$ cat config.mk
export PLATFORM = ihp-sg13g2
export DESIGN_NAME = xs3_seq_conv
export DESIGN_NICKNAME = d
export VERILOG_FILES = /design/src/rtl/xs3_pkg.sv /design/src/rtl/xs3_digit.sv /design/src/rtl/xs3_seq_conv.sv
export SDC_FILE = /design/constraint.sdc
export NUM_CORES = 1
export LEC_CHECK = 0
export ABC_CLOCK_PERIOD_IN_PS = 3100
export BUFFER_PORTS_ARGS = -buffer_cell sg13g2_buf_2
export CAP_MARGIN = 20
export CELL_PAD_IN_SITES_DETAIL_PLACEMENT = 1
export CELL_PAD_IN_SITES_GLOBAL_PLACEMENT = 1
export CORE_MARGIN = 18
export CORE_UTILIZATION = 45
export CTS_BUF_LIST = sg13g2_buf_16
export DETAILED_ROUTE_END_ITERATION = 6
export GPL_TIMING_DRIVEN = 1
export PLACE_DENSITY = 0.79
export SLEW_MARGIN = 15
export SYNTH_ARGS = -nofsm -noshare
export SYNTH_HDL_FRONTEND = slang
export SYNTH_SLANG_ARGS = --single-unit
$ cat constraint.sdc
create_clock -name clk -period 3.1 [get_ports clk]
set_clock_uncertainty 0.15 [all_clocks]
set_input_delay 0.93 -clock clk [delete_from_list [all_inputs] [get_ports clk]]
set_output_delay 0.93 -clock clk [all_outputs]
set_load 0.02 [all_outputs]
$ cat src/rtl/xs3_pkg.sv
// xs3_pkg: shared FSM states, mode encodings and the excess-3 offset
package xs3_pkg;
  typedef enum logic [1:0] {IDLE, CONV, DONE} state_t;
  localparam logic MODE_BCD2XS3 = 1'b0;
  localparam logic MODE_XS32BCD = 1'b1;
  localparam logic [3:0] XS3_OFFSET = 4'd3;
endpackage

$ cat src/rtl/xs3_digit.sv
// xs3_digit: converts one 4-bit digit between BCD and excess-3 (validity flag under XS3_ERR_CHECK_EN)
module xs3_digit
  import xs3_pkg::*;
(
  input  logic [3:0] din,
  input  logic       mode,
  output logic [3:0] dout,
  output logic       invalid
);
  assign dout = (mode == MODE_XS32BCD) ? din - XS3_OFFSET : din + XS3_OFFSET;
`ifdef XS3_ERR_CHECK_EN
  assign invalid = (mode == MODE_XS32BCD) ? (din < 4'd3 || din > 4'd12) : (din > 4'd9);
`else
  assign invalid = 1'b0;
`endif
endmodule

$ cat src/rtl/xs3_seq_conv.sv
// xs3_seq_conv: converts a packed word one digit per cycle; XS3_ERR_CHECK_EN enables the sticky err flag
module xs3_seq_conv
  import xs3_pkg::*;
#(
  parameter int DIGITS = 4
) (
  input  logic                  clk,
  input  logic                  rst_n,
  input  logic                  in_valid,
  output logic                  in_ready,
  input  logic                  mode,
  input  logic [4*DIGITS-1:0]   in_data,
  output logic                  out_valid,
  input  logic                  out_ready,
  output logic [4*DIGITS-1:0]   out_data,
  output logic                  err
);
  localparam int IW = DIGITS > 1 ? $clog2(DIGITS) : 1;
  state_t state, state_n;
  logic [IW-1:0] idx;
  logic [4*DIGITS-1:0] src;
  logic mode_q;
  logic [3:0] dout;
  logic last, accept;
  assign in_ready = state == IDLE;
  assign out_valid = state == DONE;
  assign accept = in_valid && in_ready;
  assign last = idx == IW'(DIGITS - 1);
`ifdef XS3_ERR_CHECK_EN
  logic inv;
  xs3_digit u_digit (.din(src[idx*4 +: 4]), .mode(mode_q), .dout(dout), .invalid(inv));
  always_ff @(posedge clk)
    if (!rst_n || accept) err <= 1'b0;
    else if (state == CONV) err <= err | inv;
`else
  logic unused_inv;
  xs3_digit u_digit (.din(src[idx*4 +: 4]), .mode(mode_q), .dout(dout), .invalid(unused_inv));
  assign err = 1'b0;
`endif
  always_comb begin
    state_n = state;
    case (state)
      IDLE: state_n = accept ? CONV : IDLE;
      CONV: state_n = last ? DONE : CONV;
      DONE: state_n = out_ready ? IDLE : DONE;
      default: state_n = IDLE;
    endcase
  end
  always_ff @(posedge clk) begin
    if (!rst_n) begin
      state <= IDLE;
      idx <= '0;
      src <= '0;
      mode_q <= MODE_BCD2XS3;
      out_data <= '0;
    end else begin
      state <= state_n;
      if (accept) begin
        src <= in_data;
        mode_q <= mode;
        idx <= '0;
      end else if (state == CONV) begin
        out_data[idx*4 +: 4] <= dout;
        idx <= last ? '0 : idx + 1'b1;
      end
    end
  end
endmodule

$ cat ihp-sg13g2_excerpts/config.mk
# Excerpt of ihp-sg13g2/config.mk
# A value set with ?= is a default, which the design's own settings replace.
export DONT_USE_CELLS += \
sg13g2_lgcp_1 \
sg13g2_sighold \
sg13g2_slgcp_1 \
sg13g2_dfrbp_2
export CORE_MARGIN ?= 17.5
export PLACE_DENSITY ?= 0.65
export MIN_ROUTING_LAYER    ?= Metal2
export MAX_ROUTING_LAYER    ?= Metal5
$ cat ihp-sg13g2_excerpts/tech.lef
# Excerpt of ihp-sg13g2/lef/sg13g2_tech.lef
LAYER Metal1
  TYPE ROUTING ;
  DIRECTION HORIZONTAL ;
  PITCH 0.42 ;
  WIDTH 0.16 ;
END Metal1
LAYER Metal2
  TYPE ROUTING ;
  DIRECTION VERTICAL ;
  PITCH 0.48 ;
  WIDTH 0.20 ;
END Metal2
LAYER Metal3
  TYPE ROUTING ;
  DIRECTION HORIZONTAL ;
  PITCH 0.42 ;
  WIDTH 0.20 ;
END Metal3
LAYER Metal4
  TYPE ROUTING ;
  DIRECTION VERTICAL ;
  PITCH 0.48 ;
  WIDTH 0.20 ;
END Metal4
LAYER Metal5
  TYPE ROUTING ;
  DIRECTION HORIZONTAL ;
  PITCH 0.42 ;
  WIDTH 0.20 ;
END Metal5
# Excerpt of ihp-sg13g2/lef/sg13g2_stdcell.lef
SITE CoreSite
  CLASS CORE ;
  SIZE 0.48 BY 3.78 ;
END CoreSite
$ cat ihp-sg13g2_excerpts/setRC.tcl
# Excerpt of ihp-sg13g2/setRC.tcl
# Resistance in kohm and capacitance in pF, per um of wire. Final timing uses extracted values instead.
set_layer_rc -layer Metal2 -resistance 2.53519E-03 -capacitance 1.69121E-04
set_layer_rc -layer Metal3 -resistance 1.54329E-03 -capacitance 1.82832E-04
set_layer_rc -layer Metal4 -resistance 6.31424E-04 -capacitance 1.66454E-04
set_layer_rc -layer Metal5 -resistance 6.84051E-04 -capacitance 8.57431E-05
set_wire_rc -signal -resistance 2.07259E-03 -capacitance 1.73072E-04
set_wire_rc -clock -resistance 2.48603E-03 -capacitance 1.44812E-04
$ cat ihp-sg13g2_excerpts/cells.lib
/* Excerpt of the cell library that the flow read, with its values unchanged. It holds, for a
   selection of cell families, the type with the most instances after synthesis. Some cells of the
   worst setup path after layout are included. Some of that path's arcs have their delay table, with
   only the index points near the path's slews and loads. The other tables are samples, cut to their
   first index points. Other cells, attributes and tables are omitted. */
/* ihp-sg13g2/lib/sg13g2_stdcell_typ_1p20V_25C.lib */
library (sg13g2_stdcell_typ_1p20V_25C) {
  delay_model : table_lookup;
  capacitive_load_unit (1,pf);
  leakage_power_unit : "1pW";
  time_unit : "1ns";
  voltage_unit : "1V";
  nom_temperature : 25;
  nom_voltage : 1.2;
  operating_conditions (sg13g2_stdcell_typ_1p20V_25C) {
    process : 1;
    temperature : 25;
    voltage : 1.2;
  }
  power_lut_template (POWER_7x7ds1) {
    variable_1 : input_transition_time;
    variable_2 : total_output_net_capacitance;
  }
  lu_table_template (TIMING_DELAY_7x7ds1) {
    variable_1 : input_net_transition;
    variable_2 : total_output_net_capacitance;
  }
  power_lut_template (passive_POWER_7x1ds1) {
    variable_1 : input_transition_time;
  }
  cell (sg13g2_a21oi_1) {
    area : 9.072;
    cell_leakage_power : 114.477;
    pin (Y) {
      direction : "output";
      function : "!((A1*A2)+B1)";
    }
    pin (A1) {
      direction : "input";
      capacitance : 0.00301392;
      rise_capacitance : 0.00298592;
      fall_capacitance : 0.00304192;
    }
    pin (A2) {
      direction : "input";
      capacitance : 0.00304949;
      rise_capacitance : 0.00309582;
      fall_capacitance : 0.00300316;
    }
    pin (B1) {
      direction : "input";
      capacitance : 0.00287829;
      rise_capacitance : 0.0029488;
      fall_capacitance : 0.00280779;
    }
  }
  cell (sg13g2_buf_2) {
    area : 9.072;
    pin (X) {
      direction : "output";
      function : "A";
      timing () {
        related_pin : "A";
        timing_sense : positive_unate;
        timing_type : combinational;
        cell_rise (TIMING_DELAY_7x7ds1) {
          index_1 ("0.0966, 0.174, 0.3294");
          index_2 ("0.001, 0.0468");
          values ( \
            "0.0935084, 0.164723", \
            "0.117733, 0.190429", \
            "0.152792, 0.229717" \
          );
        }
      }
    }
    pin (A) {
      direction : "input";
      capacitance : 0.00261926;
      rise_capacitance : 0.002663;
      fall_capacitance : 0.00257552;
    }
  }
  cell (sg13g2_dfrbpq_1) {
    area : 48.9888;
    cell_leakage_power : 510.516;
    pin (Q) {
      direction : "output";
      function : "IQ";
      timing () {
        related_pin : "CLK";
        timing_sense : non_unate;
        timing_type : rising_edge;
        cell_fall (TIMING_DELAY_7x7ds1) {
          index_1 ("0.0186, 0.0966");
          index_2 ("0.0234, 0.039");
          values ( \
            "0.209118, 0.243731", \
            "0.246853, 0.281603" \
          );
        }
      }
    }
    pin (CLK) {
      direction : "input";
      capacitance : 0.00276968;
      rise_capacitance : 0.00296935;
      fall_capacitance : 0.00253673;
      internal_power () {
        rise_power (passive_POWER_7x1ds1) {
          index_1 ("0.0186, 0.0966");
          values ( \
            "0.0110468, 0.0106605" \
          );
        }
      }
    }
    pin (D) {
      direction : "input";
      capacitance : 0.00141962;
      rise_capacitance : 0.00140953;
      fall_capacitance : 0.00142972;
    }
    pin (RESET_B) {
      direction : "input";
      capacitance : 0.00508666;
      rise_capacitance : 0.00509659;
      fall_capacitance : 0.00507838;
    }
    ff (IQ,IQN) {
      clear : "RESET_B'";
      clocked_on : "CLK";
      next_state : "D";
    }
  }
  cell (sg13g2_nand3_1) {
    area : 9.072;
    cell_leakage_power : 87.1848;
    pin (Y) {
      direction : "output";
      function : "!(A*B*C)";
      internal_power () {
        related_pin : "C";
        rise_power (POWER_7x7ds1) {
          index_1 ("0.0186, 0.0966, 0.174");
          index_2 ("0.001, 0.0234");
          values ( \
            "0.00232837, 0.00234017", \
            "0.00211818, 0.00223454", \
            "0.00217747, 0.0021787" \
          );
        }
      }
    }
    pin (A) {
      direction : "input";
      capacitance : 0.00287977;
      rise_capacitance : 0.00291574;
      fall_capacitance : 0.0028438;
    }
    pin (B) {
      direction : "input";
      capacitance : 0.00300949;
      rise_capacitance : 0.00311491;
      fall_capacitance : 0.00290407;
    }
    pin (C) {
      direction : "input";
      capacitance : 0.00297917;
      rise_capacitance : 0.00310025;
      fall_capacitance : 0.00285809;
    }
  }
  cell (sg13g2_nor2_2) {
    area : 10.8864;
    pin (Y) {
      direction : "output";
      function : "!(A+B)";
      timing () {
        related_pin : "B";
        timing_sense : negative_unate;
        timing_type : combinational;
        cell_rise (TIMING_DELAY_7x7ds1) {
          index_1 ("0.0186, 0.0966, 0.174");
          index_2 ("0.001, 0.0234, 0.039");
          values ( \
            "0.0310609, 0.0993172, 0.144975", \
            "0.0515849, 0.133242, 0.179925", \
            "0.062146, 0.161613, 0.212425" \
          );
        }
      }
    }
    pin (A) {
      direction : "input";
      capacitance : 0.00580332;
      rise_capacitance : 0.0057576;
      fall_capacitance : 0.00584904;
    }
    pin (B) {
      direction : "input";
      capacitance : 0.00560432;
      rise_capacitance : 0.00575112;
      fall_capacitance : 0.00545751;
    }
  }
  cell (sg13g2_o21ai_1) {
    area : 9.072;
    cell_leakage_power : 126.64;
    pin (Y) {
      direction : "output";
      function : "!((A1+A2)*B1)";
    }
    pin (A1) {
      direction : "input";
      capacitance : 0.00337155;
      rise_capacitance : 0.00346418;
      fall_capacitance : 0.00327892;
    }
    pin (A2) {
      direction : "input";
      capacitance : 0.0033406;
      rise_capacitance : 0.00352754;
      fall_capacitance : 0.00315366;
    }
    pin (B1) {
      direction : "input";
      capacitance : 0.00320963;
      rise_capacitance : 0.00329962;
      fall_capacitance : 0.00311964;
    }
  }
}
# --- Word level (Yosys, flattened, before mapping) ---
# Index checks and enable logic that the tools add are counted.
word_totals:
  register_bits: 37
  in_bits: 21
  output_inout_bits: 19
  elab_cells: 28
classes:
  eq_ne: 3
  add_sub_neg: 4
  n_bitwise: 2
  shifts: 3
  reduce_logical: 4
  muxes: 7
op_table:
  columns: ["cell", "count"]
  rows:
  - ["4-bit negator with 34-bit output", 1]
  - ["4-bit by 34-bit variable shift with 16-bit output, first input constant", 1]
  - ["4-bit by 34-bit indexed part select with 16-bit output", 1]
  - ["16-bit bitwise mux", 1]
  - ["16-bit by 5-bit indexed part select with 4-bit output", 1]
  - ["2-bit 2-to-1 mux", 3]
  - ["2-bit case mux with 3 select lines", 1]
  - ["4-bit by 2-bit adder with 4-bit output, second input constant", 1]
  - ["2-bit == test, second input constant", 2]
  - ["4-bit 2-to-1 mux", 1]
  - ["4-bit by 2-bit subtractor with 4-bit output, second input constant", 1]
  - ["2-bit by 1-bit adder with 2-bit output, second input constant", 1]
  - ["2-bit by 1-bit == test with 1-bit output, second input constant", 1]
  - ["2-bit zero test", 1]
  - ["1-bit inverter", 2]
  - ["2-bit AND reduction", 1]
  - ["2-bit OR reduction", 1]
  - ["1-bit logical AND", 1]
  - ["1-bit 2-to-1 mux", 1]

# --- Logic depth before layout (Yosys ltp) ---
logic_depth:
  ltp_word: 5
  depth_mapped: 6
  mapped_depth_nobuf: 5

# --- By module ---
# Synthesis repeated with hierarchy kept, for this count alone.
hier_totals:
  hier_cells: 201
  hier_area_um2: 3599.7
modules_own_cells:
  columns: ["module", "n_inst", "area_each_um2", "seq_area_each_um2", "cells_each"]
  rows:
  - ["xs3_seq_conv", 1, 3456.4, 1812.6, 187]
  - ["xs3_digit", 1, 143.3, 0.0, 14]

# --- Worst setup path before layout ---
# OpenSTA, ideal clock, no wires.
synth_path:
  path_kind: "in2reg"
  start: "input port in_valid"
  end: "register src[10]"
  n_path_buf: 2
  cell_stages: 5
  setup_slack_ns: 1.312
  t_arrival_ns: 1.512
  path_cell_list: "buf_1 -> nand2_1 -> buf_1 -> nand2_1 -> a21oi_1"
synth_via:
  elab_chain_len: 1
synth_lines:
  columns: ["item", "line_no", "rtl"]
  rows:
  - ["start, declared", "xs3_seq_conv.sv:9", "input logic in_valid,"]
  - ["1-bit logical AND", "xs3_seq_conv.sv:27", "assign accept = in_valid && in_ready;"]
  - ["end signal, assigned", "xs3_seq_conv.sv:59", "src <= in_data;"]
  - ["end, declared", "xs3_seq_conv.sv:21", "logic [4*DIGITS-1:0] src;"]
# No other way between the ends.
# A chain may end at the register's enable or synchronous reset.

# --- Final worst setup path ---
layout_path:
  start: "register state[0]"
  end: "output port in_ready"
layout_via:
  elab_chain_len: 1
layout_lines:
  columns: ["item", "line_no", "rtl"]
  rows:
  - ["start, declared", "xs3_seq_conv.sv:19", "state_t state, state_n;"]
  - ["start signal, assigned", "xs3_seq_conv.sv:57", "state <= state_n;"]
  - ["2-bit zero test", "xs3_seq_conv.sv:25", "assign in_ready = state == IDLE;"]
  - ["end, declared", "xs3_seq_conv.sv:10", "output logic in_ready,"]
# No other way between the ends.

# --- Use of the excerpt's cells after synthesis ---
synth_cell_usage:
  columns: ["cell_type", "count", "total_area_um2"]
  rows:
  - ["dfrbpq_1", 37, 1812.6]
  - ["nand3_1", 25, 226.8]
  - ["a21oi_1", 24, 217.7]
  - ["o21ai_1", 16, 145.2]
  - ["nor2_2", 2, 21.8]
  - ["other types (23)", 87, 938.0]
  - ["all cells", 191, 3362.0]

# --- Worst setup path after layout, arc by arc ---
# Loads are pin plus wire capacitance. Wire resistance can move a delay away from a plain table lookup.
layout_launch:
  path_kind: "reg2out"
  launch_clock_arrival_ns: 0.1615
layout_path_arcs:
  columns: ["cell_type", "pins", "edges", "input_wire_delay_ns", "input_slew_ns", "load_pF", "arc_delay_ns"]
  rows:
  - ["dfrbpq_1", "CLK -> Q", "rise -> fall", 0.0000, 0.0214, 0.0382, 0.2428]
  - ["nor2_2", "B -> Y", "fall -> rise", 0.0006, 0.1220, 0.0364, 0.1822]
  - ["buf_2", "A -> X", "rise -> rise", 0.0009, 0.1711, 0.0225, 0.1508]
layout_path_end:
  t_arrival_ns: 0.7390
  required_time_ns: 2.0200
  setup_slack_ns: 1.2810

==> metrics.txt <==
status=finished, final reports clean; Required @ worst endpoint=2.02 ns; Metal3 WL post-DR=2820 um; Netlist cell types=28; Metal4 wire len=110 um; residual DRC count=0; crit-path max cell delay=0.24 ns; DRT Pass-1 Iters=4; P&R area growth vs syn=30.6%; Gate Count Post-Synth=191; Gates resized, CTS repair=0; vias per cell=5.53; Tapcells=0; Die Width=122 um; initial antenna violation count=0; I/O pin total=40; worst skew pair latency=0.16 ns; die area=0.0150 sq mm; Post-DRT Antenna Nets=0; layout cell share with drive strength beyond 1=17.7%; GRT overflow=0; max-fanout violation count=0; Post-Route WL=6800 um; GRT Total Usage=6.52%; clk sinks=37; FP Rows=22; Yosys top cell area share=53.9%; Crit Path Class=flip-flop to output pin; most frequent cell after synthesis=dfrbpq_1; unrepaired setup endpoints after global routing=no; Synthesis Warnings=1; Routed Metal2 length=3870 um; Mean Syn Cell Area=17.6 sq um; Worst-path clk slew=0.02 ns; vias in the first global route=1678; Max clock buf depth=2; WP buf/inv=1; P per Cell Area=312 mW/mm^2; Fin. Hold Viols=0; via count=1565; maximum capacitance violations=0; post-detail-place hpwl=5210 um; Num CTS Buffers=9; critical path capture point type=output pin; Initial Utilization=47.1%; routability cong.=0.507; Synth Flop Type=dfrbpq_1; Antenna Cells=0; cts hold-fix bufs=0; Fin Hold WS=0.142 ns; Slew Limit Fails=0; Core ar.=0.00715 sq mm; port bufs=38; hold crit path type=flip-flop to flip-flop; Final Critical Period=1.82 ns; pin count of the biggest net entering global routing=9; flops & latches, synth=37; TritonCTS clock tree=done; # H-tree levels=3; Crit-path slowest cell=dfrbpq_1; critical path, cell by cell=nor2_2, buf_2; Final Total Pwr=0.00137 W; Synth Cell Area=0.00336 sq mm; wire length per cell=24.0 um; first-pass GRT wire length=10800 um; sequential fraction of the synthesis area=53.9%; Fin Setup TNS=0 ns; Fmax=550 MHz; largest cells by area after synthesis=dfrbpq_1 (54%), nand3_1 (6.7%), a21oi_1 (6.5%); Iteration-0 DRC Markers=75; fin crit share=58.7%; Slew HR=87.9%; post-synth top area cell=dfrbpq_1; CP Launch Type=flip-flop; setup violators final=0; Crit path max-delay family=flip-flops; critical path arrival=0.74 ns; Die Y=122 um; Fillers=466; peak fanout along the critical path=8; Setup Buffers After CTS=0; peak supply drop=0.00212 V; clock root buffer=buf_16; Post-synth top cells=dfrbpq_1 (37), nand3_1 (25), a21oi_1 (24), nand2_1 (24), o21ai_1 (16); Worst Max-Slew Pin Slew=0.302 ns; Pleak=172 nW; final net count=303
-- layout make-up --
type	instances	area (sq um)	area share, %
timing repair buffer	55	468	10.7
multi-input combinational	139	1400	31.9
tie	38	276	6.28
inverter	2	10.9	0.248
sequential	37	1810	41.3
clock buffer	9	408	9.30
clock inverter	3	16.3	0.372
-- metal layers --
layer	vias up	track usage, %	part of all wire (%)
Metal5	-	0	0
Metal1	849	-	-
Metal4	0	0	1.6
Metal3	21	9.22	42
Metal2	695	18.0	57
-- stage by stage --
stage | worst slack (ns) | cells | instance area, sq um | util (%)
5_1_grt | 1.22 | 283 | 4390 | 61.5
4_1_cts | 1.27 | 283 | 4390 | 61.5
3_5_place_dp | 1.29 | 271 | 3970 | 55.5
3_3_place_gp | 1.32 | 271 | 3970 | 55.5
2_1_floorplan | 1.31 | 227 | 3620 | -
6_report | 1.28 | 283 | 4390 | 61.5
-- state kept, by name, summed over array words and instances, names as in the netlist --
| signal | flops |
|---|---|
| out_data | 16 |
| src | 16 |
| idx | 2 |
| state | 2 |
| mode_q | 1 |
-- worst reg2reg max path, stage delays in order (launching register included) --
cell,delay (ns)
dfrbpq_1,0.33
mux4_1,0.36
or2_1,0.15
a22oi_1,0.25
mux2_1,0.23
o21ai_1,0.04
-- layout by cell type, fill, tap and decap left out, types with 6 or more instances in the layout --
master | synthesis | routed
tiehi | 1 | 37
nor2b_1 | 6 | 6
a21oi_1 | 24 | 24
dfrbpq_1 | 37 | 37
buf_2 | 0 | 38
o21ai_1 | 16 | 16
buf_16 | 1 | 9
nor2_1 | 13 | 13
buf_1 | 9 | 17
nand2_1 | 24 | 24
nand3_1 | 25 | 25
-- power by group --
part           internal, W  switching [W]
Combinational    0.0000421      0.0000562
Clock             0.000424       0.000163
Sequential        0.000675      0.0000116
Total              0.00114       0.000230
-- worst paths after layout --
path	startpoint	slack [ns]	to	cells after the start
worst min-delay path	out_data[3]	0.14	out_data[3]	2
worst max register to register	idx[0]	1.46	out_data[11]	5
worst min register to register	out_data[3]	0.14	out_data[3]	2
worst max-delay path	state[0]	1.28	in_ready	2
-- logic make-up (layout without fill, tap and decap cells) --
kind of cell | after synthesis | in the layout | share of synthesized area (%)
buf+inv | 13 | 69 | 4.05
mux | 7 | 7 | 6.15
compound gates | 43 | 43 | 11.9
xor+xnor | 3 | 3 | 1.30
simple gates | 86 | 86 | 22.3
other cells | 2 | 38 | 0.432
flops | 37 | 37 | 53.9
(Power assumes the default switching activity.)
